==> src/rtl/e203_exu_longpwbck_mc.sv <==
// rtl/e203_exu_longpwbck_mc.sv - buffered multi-channel long-pipe writeback arbiter
// Retires OITF entries in order and queues results for writeback or commit.
module e203_exu_longpwbck_mc #(
  parameter int NCH       = 2,
  parameter int XLEN      = 32,
  parameter int ITAG_W    = 1,
  parameter int RFIDX_W   = 5,
  parameter int ADDR_W    = 32,
  parameter int PC_W      = 32,
  parameter int BUF_DEPTH = 2
) (
  input  logic                    clk,
  input  logic                    rst_n,
  input  logic [NCH-1:0]          ch_wbck_i_valid,
  output logic [NCH-1:0]          ch_wbck_i_ready,
  input  logic [NCH*XLEN-1:0]     ch_wbck_i_wdat,
  input  logic [NCH*5-1:0]        ch_wbck_i_flags,
  input  logic [NCH*ITAG_W-1:0]   ch_wbck_i_itag,
  input  logic [NCH-1:0]          ch_wbck_i_err,
  input  logic [NCH-1:0]          ch_cmt_i_buserr,
  input  logic [NCH-1:0]          ch_cmt_i_ld,
  input  logic [NCH-1:0]          ch_cmt_i_st,
  input  logic [NCH*ADDR_W-1:0]   ch_cmt_i_badaddr,
  input  logic                    oitf_empty,
  input  logic [ITAG_W-1:0]       oitf_ret_ptr,
  input  logic [RFIDX_W-1:0]      oitf_ret_rdidx,
  input  logic [PC_W-1:0]         oitf_ret_pc,
  input  logic                    oitf_ret_rdwen,
  output logic                    oitf_ret_ena,
  output logic                    longp_wbck_o_valid,
  input  logic                    longp_wbck_o_ready,
  output logic [XLEN-1:0]         longp_wbck_o_wdat,
  output logic [4:0]              longp_wbck_o_flags,
  output logic [RFIDX_W-1:0]      longp_wbck_o_rdidx,
  output logic                    longp_excp_o_valid,
  input  logic                    longp_excp_o_ready,
  output logic                    longp_excp_o_insterr,
  output logic                    longp_excp_o_ld,
  output logic                    longp_excp_o_st,
  output logic                    longp_excp_o_buserr,
  output logic [ADDR_W-1:0]       longp_excp_o_badaddr,
  output logic [PC_W-1:0]         longp_excp_o_pc,
  output logic                    longp_buf_empty
);

  localparam int PTR_W = (BUF_DEPTH > 1) ? $clog2(BUF_DEPTH) : 1;
  localparam int CNT_W = $clog2(BUF_DEPTH + 1);
  localparam int SEL_W = (NCH > 1) ? $clog2(NCH) : 1;
  localparam logic [PTR_W-1:0] LAST_PTR = PTR_W'(BUF_DEPTH - 1);
  localparam logic [CNT_W-1:0] FULL_CNT = CNT_W'(BUF_DEPTH);

  logic [XLEN-1:0]    buf_wdat    [BUF_DEPTH];
  logic [4:0]         buf_flags   [BUF_DEPTH];
  logic [RFIDX_W-1:0] buf_rdidx   [BUF_DEPTH];
  logic               buf_rdwen   [BUF_DEPTH];
  logic               buf_err     [BUF_DEPTH];
  logic               buf_ld      [BUF_DEPTH];
  logic               buf_st      [BUF_DEPTH];
  logic               buf_buserr  [BUF_DEPTH];
  logic [ADDR_W-1:0]  buf_badaddr [BUF_DEPTH];
  logic [PC_W-1:0]    buf_pc      [BUF_DEPTH];

  logic [PTR_W-1:0] rd_ptr, wr_ptr;
  logic [CNT_W-1:0] count;
  logic             full, empty, pop, push, can_push, any_match;
  logic [SEL_W-1:0] sel;
  logic [XLEN-1:0]  sel_wdat;
  logic [4:0]       sel_flags;
  logic             sel_err, sel_ld, sel_st, sel_buserr;
  logic [ADDR_W-1:0] sel_badaddr;
  logic             head_wb, head_ex, head_nop;

  assign full  = (count == FULL_CNT);
  assign empty = (count == '0);

  // Descending scan so the lowest matching channel wins.
  always_comb begin
    any_match   = 1'b0;
    sel         = '0;
    sel_wdat    = '0;
    sel_flags   = '0;
    sel_err     = 1'b0;
    sel_ld      = 1'b0;
    sel_st      = 1'b0;
    sel_buserr  = 1'b0;
    sel_badaddr = '0;
    for (int k = NCH - 1; k >= 0; k--) begin
      if (ch_wbck_i_valid[k] && (ch_wbck_i_itag[k*ITAG_W +: ITAG_W] == oitf_ret_ptr) && !oitf_empty) begin
        any_match   = 1'b1;
        sel         = SEL_W'(k);
        sel_wdat    = ch_wbck_i_wdat[k*XLEN +: XLEN];
        sel_flags   = ch_wbck_i_flags[k*5 +: 5];
        sel_err     = ch_wbck_i_err[k];
        sel_ld      = ch_cmt_i_ld[k];
        sel_st      = ch_cmt_i_st[k];
        sel_buserr  = ch_cmt_i_buserr[k];
        sel_badaddr = ch_cmt_i_badaddr[k*ADDR_W +: ADDR_W];
      end
    end
  end

  assign head_wb  = buf_rdwen[rd_ptr] & ~buf_err[rd_ptr];
  assign head_ex  = buf_err[rd_ptr];
  assign head_nop = ~buf_rdwen[rd_ptr] & ~buf_err[rd_ptr];

  assign pop      = ~empty & ((head_wb & longp_wbck_o_ready) | (head_ex & longp_excp_o_ready) | head_nop);
  assign can_push = ~full | pop;
  assign push     = any_match & can_push;
  assign oitf_ret_ena = push;

  always_comb begin
    ch_wbck_i_ready = '0;
    for (int k = 0; k < NCH; k++) begin
      ch_wbck_i_ready[k] = any_match && (sel == SEL_W'(k)) && can_push;
    end
  end

  // Fault side-band is zeroed for clean results so it can never leak into commit.
  always_ff @(posedge clk) begin
    if (push) begin
      buf_wdat[wr_ptr]    <= sel_wdat;
      buf_flags[wr_ptr]   <= sel_flags;
      buf_rdidx[wr_ptr]   <= oitf_ret_rdidx;
      buf_rdwen[wr_ptr]   <= oitf_ret_rdwen;
      buf_err[wr_ptr]     <= sel_err;
      buf_ld[wr_ptr]      <= sel_err & sel_ld;
      buf_st[wr_ptr]      <= sel_err & sel_st;
      buf_buserr[wr_ptr]  <= sel_err & sel_buserr;
      buf_badaddr[wr_ptr] <= sel_err ? sel_badaddr : '0;
      buf_pc[wr_ptr]      <= oitf_ret_pc;
    end
  end

  always_ff @(posedge clk or negedge rst_n) begin
    if (!rst_n) begin
      rd_ptr <= '0;
      wr_ptr <= '0;
      count  <= '0;
    end else begin
      if (push) wr_ptr <= (wr_ptr == LAST_PTR) ? '0 : wr_ptr + 1'b1;
      if (pop)  rd_ptr <= (rd_ptr == LAST_PTR) ? '0 : rd_ptr + 1'b1;
      count <= count + CNT_W'(push) - CNT_W'(pop);
    end
  end

  assign longp_wbck_o_valid   = ~empty & head_wb;
  assign longp_excp_o_valid   = ~empty & head_ex;
  assign longp_wbck_o_wdat    = buf_wdat[rd_ptr];
  assign longp_wbck_o_flags   = buf_flags[rd_ptr];
  assign longp_wbck_o_rdidx   = buf_rdidx[rd_ptr];
  assign longp_excp_o_insterr = 1'b0;
  assign longp_excp_o_ld      = buf_ld[rd_ptr];
  assign longp_excp_o_st      = buf_st[rd_ptr];
  assign longp_excp_o_buserr  = buf_buserr[rd_ptr];
  assign longp_excp_o_badaddr = buf_badaddr[rd_ptr];
  assign longp_excp_o_pc      = buf_pc[rd_ptr];
  assign longp_buf_empty      = empty;

endmodule

==> config.mk <==
export PLATFORM = asap7
export DESIGN_NAME = e203_exu_longpwbck_mc
export DESIGN_NICKNAME = d
export VERILOG_FILES = /design/src/rtl/e203_exu_longpwbck_mc.sv
export SDC_FILE = /design/constraint.sdc
export NUM_CORES = 1
export LEC_CHECK = 0
export BUFFER_PORTS_ARGS = -buffer_cell BUFx4_ASAP7_75t_R
export CORE_ASPECT_RATIO = 1.5
export CORE_MARGIN = 0.75
export CORE_UTILIZATION = 56
export CORNER = WC
export CTS_CLUSTER_SIZE = 20
export DETAILED_ROUTE_END_ITERATION = 10
export PLACE_DENSITY = 0.83
export SETUP_SLACK_MARGIN = 10.0
export SYNTH_ARGS = -nofsm -noshare
export SYNTH_HDL_FRONTEND = slang
export SYNTH_SLANG_ARGS = --single-unit
==> constraint.sdc <==
# times in ps, capacitances in fF
create_clock -name clk -period 523 [get_ports clk]
set_input_delay 78.45 -clock clk [delete_from_list [all_inputs] [get_ports clk]]
set_output_delay 78.45 -clock clk [all_outputs]
set_load 1 [all_outputs]
==> After elaboration in Yosys (flattened, before gate mapping) <==
Memories as Yosys holds them, arrays and structs flattened.
Cells that the tools add are included.
{ "word_totals": {"reg_bits": 4, "ram_bits": 222, "input_bits": 194, "output_inout_bits": 116, "elab_cells": 71, "memories": 10} }
{ "op_classes": {"addsub": 4, "n_eq_ne": 3, "n_mux": 22, "n_bitwise": 19, "reduce_logical": 10} }
{ "mem_list": {"columns": ["memory", "depth", "width", "read_ports", "rd_clocked_by_memory_dff", "write_ports", "line_no", "rtl"], "rows": [
  ["buf_badaddr", 2, 32, 1, 0, 1, "60", "logic [ADDR_W-1:0] buf_badaddr [BUF_DEPTH];"],
  ["buf_pc", 2, 32, 1, 0, 1, "61", "logic [PC_W-1:0] buf_pc [BUF_DEPTH];"],
  ["buf_wdat", 2, 32, 1, 0, 1, "52", "logic [XLEN-1:0] buf_wdat [BUF_DEPTH];"],
  ["buf_flags", 2, 5, 1, 0, 1, "53", "logic [4:0] buf_flags [BUF_DEPTH];"],
  ["buf_rdidx", 2, 5, 1, 0, 1, "54", "logic [RFIDX_W-1:0] buf_rdidx [BUF_DEPTH];"],
  ["buf_buserr", 2, 1, 1, 0, 1, "59", "logic buf_buserr [BUF_DEPTH];"],
  ["+4 memories", null, null, null, null, null, null, null]
]} }
{ "op_table": {"columns": ["op", "count"], "rows": [
  ["2-to-1 mux 32 bit", 5],
  ["2-to-1 mux 1 bit", 15],
  ["AND 1 bit", 11],
  ["2-to-1 mux 5 bit", 2],
  ["logical AND 1 bit", 8],
  ["NOT 1 bit", 5],
  ["bitwise OR 1 bit", 3],
  ["adder 1 bit, second input constant", 2],
  ["adder 2 x 1 -> 2 bit", 1],
  ["equality test 1 bit", 2],
  ["equality test 2 bit, second input constant", 1],
  ["zero test 2 bit", 1],
  ["subtractor 2 x 1 -> 2 bit", 1],
  ["zero test 1 bit", 1]
]} }

==> Longest topological paths before layout <==
Gate-level depths: netlist (run 1).
An unclocked memory read counts as a cell.
{ "depth": {"ltp_word": 11, "ltp_mapped": 9, "mapped_depth_nobuf": 5} }

==> Worst setup path after synthesis (run 1) <==
Ideal clock, no wire load.
{ "synth_timing": {"path_kind": "register -> output", "from": "reg rd_ptr", "to": "out ch_wbck_i_ready[0]", "t_arrival_ps": 362.6, "required_ps": 444.6, "setup_slack_ps": 82.0, "path_stages_with_launch": 9, "path_cell_list": "DFFASRHQNx1 -> BUFx6f -> INVx2 -> OR4x1 -> AO31x2 -> BUFx6f -> BUFx6f -> BUFx3 -> AND2x2"} }
{ "synth_between": {"elab_chain_cells": 9, "word_cells_on_any_way": 13} }
{ "synth_rtl": {"columns": ["element", "line_no", "rtl"], "rows": [
  ["start: declaration", "63", "logic [PTR_W-1:0] rd_ptr, wr_ptr;"],
  ["start signal: assignment", "141", "if (pop) rd_ptr <= (rd_ptr == LAST_PTR) ? '0 : rd_ptr + 1'b1;"],
  ["memory (2 x 1 bit)", null, null],
  ["NOT 1 bit", "102, 104", null],
  ["AND 1 bit", "102", "assign head_wb = buf_rdwen[rd_ptr] & ~buf_err[rd_ptr];"],
  ["AND 1 bit", "106", "assign pop = ~empty & ((head_wb & longp_wbck_o_ready) | (head_ex & longp_excp_o_ready) | head_nop);"],
  ["bitwise OR 1 bit", "106", null],
  ["bitwise OR 1 bit (*)", "106", null],
  ["AND 1 bit (*)", "106", null],
  ["bitwise OR 1 bit (*)", "107", "assign can_push = ~full | pop;"],
  ["logical AND 1 bit (*)", "114", "ch_wbck_i_ready[k] = any_match && (sel == SEL_W'(k)) && can_push;"],
  ["end: declaration", "15", "output logic [NCH-1:0] ch_wbck_i_ready,"]
]} }
Mark *: on every way between the ends. The rest lies on a longest branch, timed or not.

==> Worst setup path in the final report (run 1) <==
{ "layout_timing": {"from": "reg rd_ptr", "to": "out ch_wbck_i_ready[1]"} }
Same word-level chain as after synthesis.

==> impl_metrics.csv, run 1 <==
group,metric,value,unit
status,outcome,"complete, but fails checks",
status,violations,"setup timing",
route,wl_per_cell,2.24,µm
route,drc_errors,0,
cts,worstSkewPairLatency,116,ps
cts,clock_sinks,226,
finish,drive_above_1_share,44.5,%
sta,fin_crit,532,ps
setup_path,arrival,454,ps
sta,relSlewSlack,46.2,%
finish,design_area,217,µm²
cts,clk_pin_slew_worst_paths,22,ps
setup_path,worstSetupStartpointType,"flip-flop",
route,antenna_left,0,
cts,cts_made_buffers,15,
floorplan,dieArea,383,µm²
cts,cts_tree,"done",
synth,ys_ff_latch,226,
global_routing,grt_pass1_vias,13200,
synth,synth_cell_types,33,
setup_path,crit_fanout,5,
synth,ys_warn_count,1,
sta,clock_skew,11.3,ps
sta,hold_viol_final,0,
finish,syn_to_final_growth,19.2,%
sta,max_freq,1880,MHz
global_routing,grt_usage,12.9,%
synth,synthFlopType,"DFFHQNx1",
floorplan,dieWidth,16.2,µm
synth,ys_seq_area_share,36.3,%
power,worst_ir_drop_vdd,6.57,mV
setup_path,cp-end-kind,"output port",
floorplan,initial_core_util,56.7,%
power,total_power,2.57,mW
finish,regArea,66.3,µm²
synth,synth_area,182,µm²
route,dr_wl_m4,499,µm
finish,fin_nets,1924,
flow_run,maxCapViolations,0,
sta,slew_viol_final,0,
finish,insertedDiodeCount,0,
place,hpwlAfterDp,2830,µm
sta,whs,11.8,ps
place,dpl_cell_area,208,µm²
route,drt-total-wl,4240,µm
global_routing,grt_overflow,0,
synth,syn-instance-count,1485,
place,gp_congestion,0.564,
global_routing,grt_start_max_net_pins,72,
power,cellLeakagePower,2590,nW
finish,fillCellCount,1658,
route,drt-initial-drc-count,285,
cts,cts_root_buf,"BUFx8",
floorplan,pin_count,310,
cts,cts.path.max_buffers,3,
sta,rsz0062_at_grt,"true",
route,wl_m3,2150,µm
sta,finalSetupViolCount,3,
floorplan,core.rowCount,81,
setup_path,required,445,ps
finish,multi_input_area,91.0,µm²
route,routed_via_density,7.46,
floorplan,die_h,23.6,µm
route,dr.pass1.iters,4,
route,wl_m2,1460,µm
synth,async_reset_ff_share,1.77,%
sta,fin_ws,-9.39,ps
global_routing,grt_pass1_wl,6550,µm
floorplan,placeableCoreArea,321,µm²
sta,min_period_over_period,102,%
sta,worst_pin_slew,172,ps
route,vias,14100,
hold_path,hold_class,"input pin to async pin",
synth,avgSynthCellArea,0.123,µm²
setup_path,path_class,"flip-flop to output port",
place,io_buffers,308,
cts,h-tree-depth,1,
power,power.density,11800,mW/mm²
-- synthesized netlist by cell type, types with 5 or more instances --
cell,instances,area (µm²)
BUFx12f,20,5.25
INVx1,231,10.1
AO21x2,33,3.37
AND3x1,80,7.00
BUFx3,14,1.22
AND5x1,35,4.08
BUFx2,106,7.73
BUFx6f,5,0.729
NAND2x1,111,9.71
AND2x2,40,3.50
OA21x2,257,26.2
AO211x2,36,8.40
AO21x1,190,16.6
DFFHQNx1,222,64.7
AO32x1,72,8.40
-- worst max-delay path, cell delays in order (launching register included) --
cell and delay [ps]:
DFFASRHQNx1 88, BUFx3 41, INVx3 16, OR4x1 67
AO31x2 39, BUFx6f 31, AND2x4 30, BUFx6f 25
-- layout make-up --
type / count / share of cell area, %
tie cells: 5 / 0.101
clock buffers: 18 / 2.11
flip-flops and latches: 226 / 30.5
repair buffers: 370 / 18.4
clock inverters: 1 / 0.161
multi-input cells: 880 / 41.9
well taps: 162 / 2.17
inverters: 232 / 4.69
-- where the power goes --
part           total, mW  switching [mW]  leakage (nW)  internal, mW
Clock              0.281           0.136           101         0.144
Combinational       1.39           0.530          1800         0.855
Sequential         0.902           0.102           693         0.799
-- state kept, by name (all words and copies together) (netlist names), 10 cells and up --
register,count
buf_badaddr,64
buf_pc,64
buf_wdat,64
buf_flags,10
buf_rdidx,10
-- per-stage QoR --
step	instances	setup TNS [ps]	utilization (%)	setup WS (ps)
after floorplan	1488	0	-	82.0
after global placement	1851	0	64.6	24.3
after detailed placement	1851	0	64.6	20.3
after CTS	1889	-20.7	67.3	-10.4
after global routing	1894	-321	67.7	-24.8
final	1894	-19.0	67.7	-9.39
-- what timing repair did --
item                                   in CTS  in global routing
setup endpoints to repair                  98                253
pin swaps                                   2                  2
setup buffers                               8                  2
gates cloned                                9                  3
endpoints found under the hold margin       4                  0
resized for setup                          48                 18
hold buffers                                2                  0
-- worst paths after layout --
path | startpoint | endpoint | slack (ps) | depth (start not counted)
min | rst_n | count[0] | 12 | 3
min in group clk | oitf_ret_rdwen | buf_rdwen[1] | 14 | 2
max in group asynchronous | rst_n | rd_ptr | 492 | 3
min reg2reg | buf_pc[1][12] | buf_pc[1][12] | 98 | 2
max | rd_ptr | ch_wbck_i_ready[1] | -9 | 7
max reg2reg | rd_ptr | buf_wdat[0][13] | 28 | 8
-- kinds of logic after synthesis --
kind of cell / count (synthesis) / share of synthesized area (%)
compound gates: 599 / 35.4
xor+xnor: 4 / 0.360
buf+inv: 377 / 13.8
flops: 226 / 36.3
other cells: 2 / 0.0480
simple gates: 277 / 14.1
-- metal layers --
metal  track usage (%)  part of all wire, %
M5                2.50                  2.9
M2                28.0                   34
M4                4.35                   12
M7                   0                    0
M6                   0                0.094
M3                27.6                   51
-- cell usage in the layout, fill, tap and decap left out, types with 23 or more instances in the layout --
| cell type | synthesis | final |
|---|---|---|
| AND2x2 | 40 | 38 |
| INVx1 | 231 | 230 |
| AO32x1 | 72 | 72 |
| AO21x2 | 33 | 33 |
| AND3x1 | 80 | 80 |
| BUFx4 | 0 | 304 |
| BUFx2 | 106 | 23 |
| NAND2x1 | 111 | 111 |
| OA21x2 | 257 | 257 |
| DFFHQNx1 | 222 | 222 |
| AND5x1 | 35 | 35 |
| AO211x2 | 36 | 36 |
| AO21x1 | 190 | 190 |
Power figures use the tool's default switching activity.
==> inputs of run 2 (changes only) <==
Settings changed: MAX_ROUTING_LAYER set to M5, TNS_END_PERCENT set to 1.
==> impl_metrics.csv, run 2 (synthesis gave the netlist of run 1 again) <==
group,metric,value,unit
floorplan,pin_count,310,
finish,multi_input_area,92.4,µm²
finish,fillCellCount,1649,
floorplan,placeableCoreArea,321,µm²
cts,worstSkewPairLatency,116,ps
status,outcome,"complete, but fails checks",
sta,max_freq,1840,MHz
sta,fin_crit,544,ps
setup_path,reg2regPathDepth,8,
status,violations,"setup timing",
setup_path,worstSetupStartpointType,"flip-flop",
place,dp_cells,1850,
finish,fin_nets,1928,
setup_path,crit_fanout,9,
sta,worst_pin_slew,168,ps
finish,syn_to_final_growth,20.7,%
setup_path,required,445,ps
hold_path,hold_class,"input pin to async pin",
cts,cts_tree,"done",
power,pwr-share-seq,35.0,%
global_routing,grt_pass1_wl,6330,µm
sta,whs,11.2,ps
floorplan,initial_core_util,56.7,%
setup_path,crit_path_start,"rd_ptr",
place,gp_congestion,0.634,
cts,clk_pin_slew_worst_paths,21,ps
global_routing,grt_start_max_net_pins,73,
sta,rsz0062_at_grt,"true",
finish,drive_above_1_share,46.0,%
floorplan,die_h,23.6,µm
finish,stdcell_count,1897,
sta,finalSetupViolCount,107,
setup_path,r2r-end,"buf_pc[0][23]",
route,routed_via_density,7.35,
global_routing,grt_pass1_vias,13000,
cts,h-tree-depth,1,
sta,clock_skew,10.4,ps
floorplan,dieArea,383,µm²
global_routing,grt_overflow,0,
setup_path,arrival,466,ps
sta,slew_viol_final,0,
route,antenna_left,0,
power,p_sw_share,30.1,%
floorplan,core.rowCount,81,
route,drt-initial-drc-count,344,
route,drt-total-wl,4160,µm
power,power.switching,0.783,mW
sta,fin_ws,-21.0,ps
setup_path,path_class,"flip-flop to output port",
cts,cts_root_buf,"BUFx8",
cts,clock_sinks,226,
finish,insertedDiodeCount,0,
setup_path,rrSetupSlack,6,ps
route,wl_per_cell,2.19,µm
flow_run,maxCapViolations,0,
power,p_clk_share,10.7,%
power,p_int,1.82,mW
finish,most-common-layout-cells,"BUFx4 (304), OA21x2 (257), INVx1 (230)",
cts,cts.path.max_buffers,3,
route,dr.pass1.iters,4,
power,worst_ir_drop_vdd,7.07,mV
sta,relSlewSlack,47.6,%
cts,cts_made_buffers,15,
setup_path,cp-end-kind,"output port",
finish,largestRegisters,"buf_badaddr x64, buf_pc x64, buf_wdat x64",
setup_path,r2r_start,"rd_ptr",
place,hpwlAfterDp,2820,µm
power,p_comb_share,54.3,%
finish,final_common_cell,"BUFx4",
sta,min_period_over_period,104,%
route,vias,13900,
global_routing,grt_usage,16.1,%
finish,regArea,66.3,µm²
place,io_buffers,308,
power,cellLeakagePower,2630,nW
power,power.density,11800,mW/mm²
sta,hold_viol_final,0,
floorplan,dieWidth,16.2,µm
place,dp_slack,22.6,ps
route,drc_errors,0,
[run 2: changes by cell type in the layout (fill, tap and decap cells not counted)]
cell	before	now
BUFx12f	8	7
BUFx6f	14	12
NAND2x1	111	86
BUFx10	2	5
CKINVDCx9p33	0	1
BUFx5	6	8
BUFx24	0	1
INVx2	1	2
CKINVDCx10	1	0
BUFx3	10	8
NAND2x2	2	27
INVx3	1	0
BUFx16f	15	17
[run 2: area by class of cell]
cell class | instances | area share, %
repair buffers | 374 | 18.8
tie cells | 5 | 0.0994
well taps | 162 | 2.15
multi-input cells | 880 | 42.0
clock buffers | 17 | 2.05
inverters | 232 | 4.63
clock inverters | 1 | 0.186
flip-flops and latches | 226 | 30.1
[run 2: routing by layer]
metal	wire (µm)	GRT usage (%)	vias to the layer above
M6	0	-	0
M5	135	2.90	0
M7	0	-	-
M4	465	3.80	144
M1	-	-	5558
M2	1450	27.1	7375
M3	2110	26.3	872
[run 2: repair_timing]
action,in CTS,in global routing
hold endpoints to repair,4,0
hold buffers,2,0
pin swaps,2,6
resized for setup,40,60
endpoints found under the setup margin,100,331
gates cloned,2,8
setup buffers,9,8
[run 2: worst max-delay path, stage by stage, from the launching register on]
cell and delay [ps]:
DFFASRHQNx1 122, BUFx10 60, BUFx6f 35, BUFx8 46
OA21x2 42, BUFx4 41
[run 2: power by group through the flow]
stage	sequential [mW]	combinational [mW]	clock (mW)
floorplan	0.906	0.956	0
global route	0.923	1.48	0.290
detailed placement	0.917	1.30	0
finish	0.912	1.41	0.277
CTS	0.904	1.33	0.280
global placement	0.914	1.29	0
[run 2: worst max-delay path by stage]
stage / endpoint / slack [ps] / cells past startpoint
floorplan: ch_wbck_i_ready[0] / 82 / 8
global placement: longp_excp_o_badaddr[21] / 27 / 5
detailed placement: buf_pc[1][25] / 23 / 7
CTS: ch_wbck_i_ready[0] / -21 / 6
global route: ch_wbck_i_ready[0] / -34 / 6
finish: longp_excp_o_pc[26] / -21 / 5
[run 2: through the flow]
stage	instance area, µm²	utilization [%]	power, mW	TNS (ps)
final	220	68.5	2.60	-1024
after global routing	220	68.5	2.69	-2825
after CTS	215	66.8	2.51	-852
after detailed placement	208	64.6	2.22	0
after global placement	208	64.6	2.20	0
after floorplan	182	-	1.86	0
==> inputs of run 3 (changes only) <==
Settings changed: REMOVE_ABC_BUFFERS set to 1.
==> impl_metrics.csv, run 3 (synthesis gave the netlist of run 1 again) <==
group,metric,value,unit
status,outcome,"complete, but fails checks",
status,violations,"setup timing",
cts,h-tree-depth,1,
finish,largestRegisters,"buf_badaddr x64, buf_pc x64, buf_wdat x64",
route,drt-initial-drc-count,387,
floorplan,die_h,23.6,µm
setup_path,reg2regPathDepth,9,
sta,clock_skew,9.93,ps
setup_path,path_class,"flip-flop to output port",
floorplan,pin_count,310,
setup_path,worstSetupStartpointType,"flip-flop",
cts,cts_tree,"done",
place,io_buffers,308,
floorplan,dieArea,383,µm²
global_routing,grt_usage,16.5,%
power,cellLeakagePower,2560,nW
place,hpwlAfterDp,2760,µm
global_routing,grt_pass1_vias,13300,
sta,finalSetupViolCount,3,
setup_path,required,445,ps
cts,clock_sinks,226,
power,worst_ir_drop_vdd,5.99,mV
floorplan,placeableCoreArea,321,µm²
finish,drive_above_1_share,44.7,%
sta,slew_viol_final,0,
global_routing,grt_pass1_wl,6450,µm
finish,most-common-layout-cells,"BUFx4 (307), OA21x2 (257), INVx1 (230)",
sta,relSlewSlack,40.2,%
power,power.density,11700,mW/mm²
setup_path,cp-end-kind,"output port",
finish,fin_nets,1917,
finish,final_common_cell,"BUFx4",
cts,cts_made_buffers,15,
route,routed_via_density,7.38,
sta,fin_crit,543,ps
sta,worst_pin_slew,191,ps
cts,cts_root_buf,"BUFx8",
place,gp_congestion,0.573,
hold_path,hold_class,"input pin to async pin",
route,antenna_left,0,
route,vias,13900,
setup_path,crit_fanout,5,
global_routing,grt_overflow,0,
power,total_power,2.53,mW
finish,fillCellCount,1705,
cts,worstSkewPairLatency,115,ps
sta,fin_ws,-19.5,ps
setup_path,rrSetupSlack,3,ps
route,drc_errors,0,
floorplan,dieWidth,16.2,µm
floorplan,initial_core_util,56.7,%
finish,syn_to_final_growth,18.6,%
route,wl_per_cell,2.20,µm
sta,min_period_over_period,104,%
sta,rsz0062_at_grt,"true",
cts,clk_pin_slew_worst_paths,21,ps
setup_path,arrival,464,ps
sta,hold_viol_final,0,
sta,max_freq,1840,MHz
floorplan,core.rowCount,81,
sta,whs,9.48,ps
finish,insertedDiodeCount,0,
route,dr.pass1.iters,4,
route,drt-total-wl,4140,µm
cts,cts.path.max_buffers,3,
global_routing,grt_start_max_net_pins,94,
flow_run,maxCapViolations,0,
[run 3: changes by cell type in the layout (fill, tap and decap cells not counted), sizes merged]
| cell | delta |
|---|---|
| BUF | -12 |
[run 3: metrics by stage]
step                utilization (%)  worst slack [ps]  area [µm²]  instances  setup TNS [ps]
global route                   67.3             -32.9         216       1885            -325
global placement               64.7              37.9         208       1850               0
detailed placement             64.7              28.5         208       1850               0
finish                         67.3             -19.5         216       1885           -57.3
CTS                            66.9             -21.4         215       1882            -453
floorplan                         -             -1821         167       1343         -522995
[run 3: worst max-delay path, stage by stage (launching register included)]
cell	delay (ps)
DFFASRHQNx1	93
BUFx3	41
INVx2	16
OR4x1	67
AO31x2	46
BUFx6f	33
AND2x4	28
BUFx6f	25
[run 3: area by class of cell]
class	instances	area [µm²]	area share, %
tie	5	0.219	0.101
timing repair buffer	363	38.4	17.8
multi-input combinational	880	91.5	42.4
clock buffer	16	4.45	2.06
tap	162	4.72	2.19
inverter	232	10.2	4.71
sequential	226	66.3	30.6
clock inverter	1	0.379	0.175
[run 3: what timing repair did]
action / CTS / global route
setup endpoints to repair: 87 / 286
resized for setup: 33 / 17
hold endpoints to repair: 4 / 0
cloned: 3 / 2
pin swaps: 3 / 4
setup buffers: 10 / 1
hold buffers: 2 / 0
[run 3: final timing paths]
kind                                      end           start
hold / removal                       count[0]           rst_n
hold reg to reg                  buf_pc[1][5]    buf_pc[1][5]
max in group asynchronous              rd_ptr           rst_n
setup / recovery           ch_wbck_i_ready[1]          rd_ptr
setup reg to reg                buf_pc[0][10]          rd_ptr
min in group clk                 buf_rdwen[1]  oitf_ret_rdwen
[run 3: power breakdown]
part / switching [mW] / internal [mW]
sequential: 0.105 / 0.800
clock: 0.135 / 0.142
combinational: 0.519 / 0.826
[run 3: layer usage]
layer	up-vias	global-route usage [%]	wire (µm)	part of all wire [%]
M1	5535	-	-	-
M2	7365	27.3	1430	35
M3	861	27.7	2100	51
M4	154	3.18	453	11
M5	0	3.08	159	3.8
M6	0	-	0	0
M7	-	-	0	0
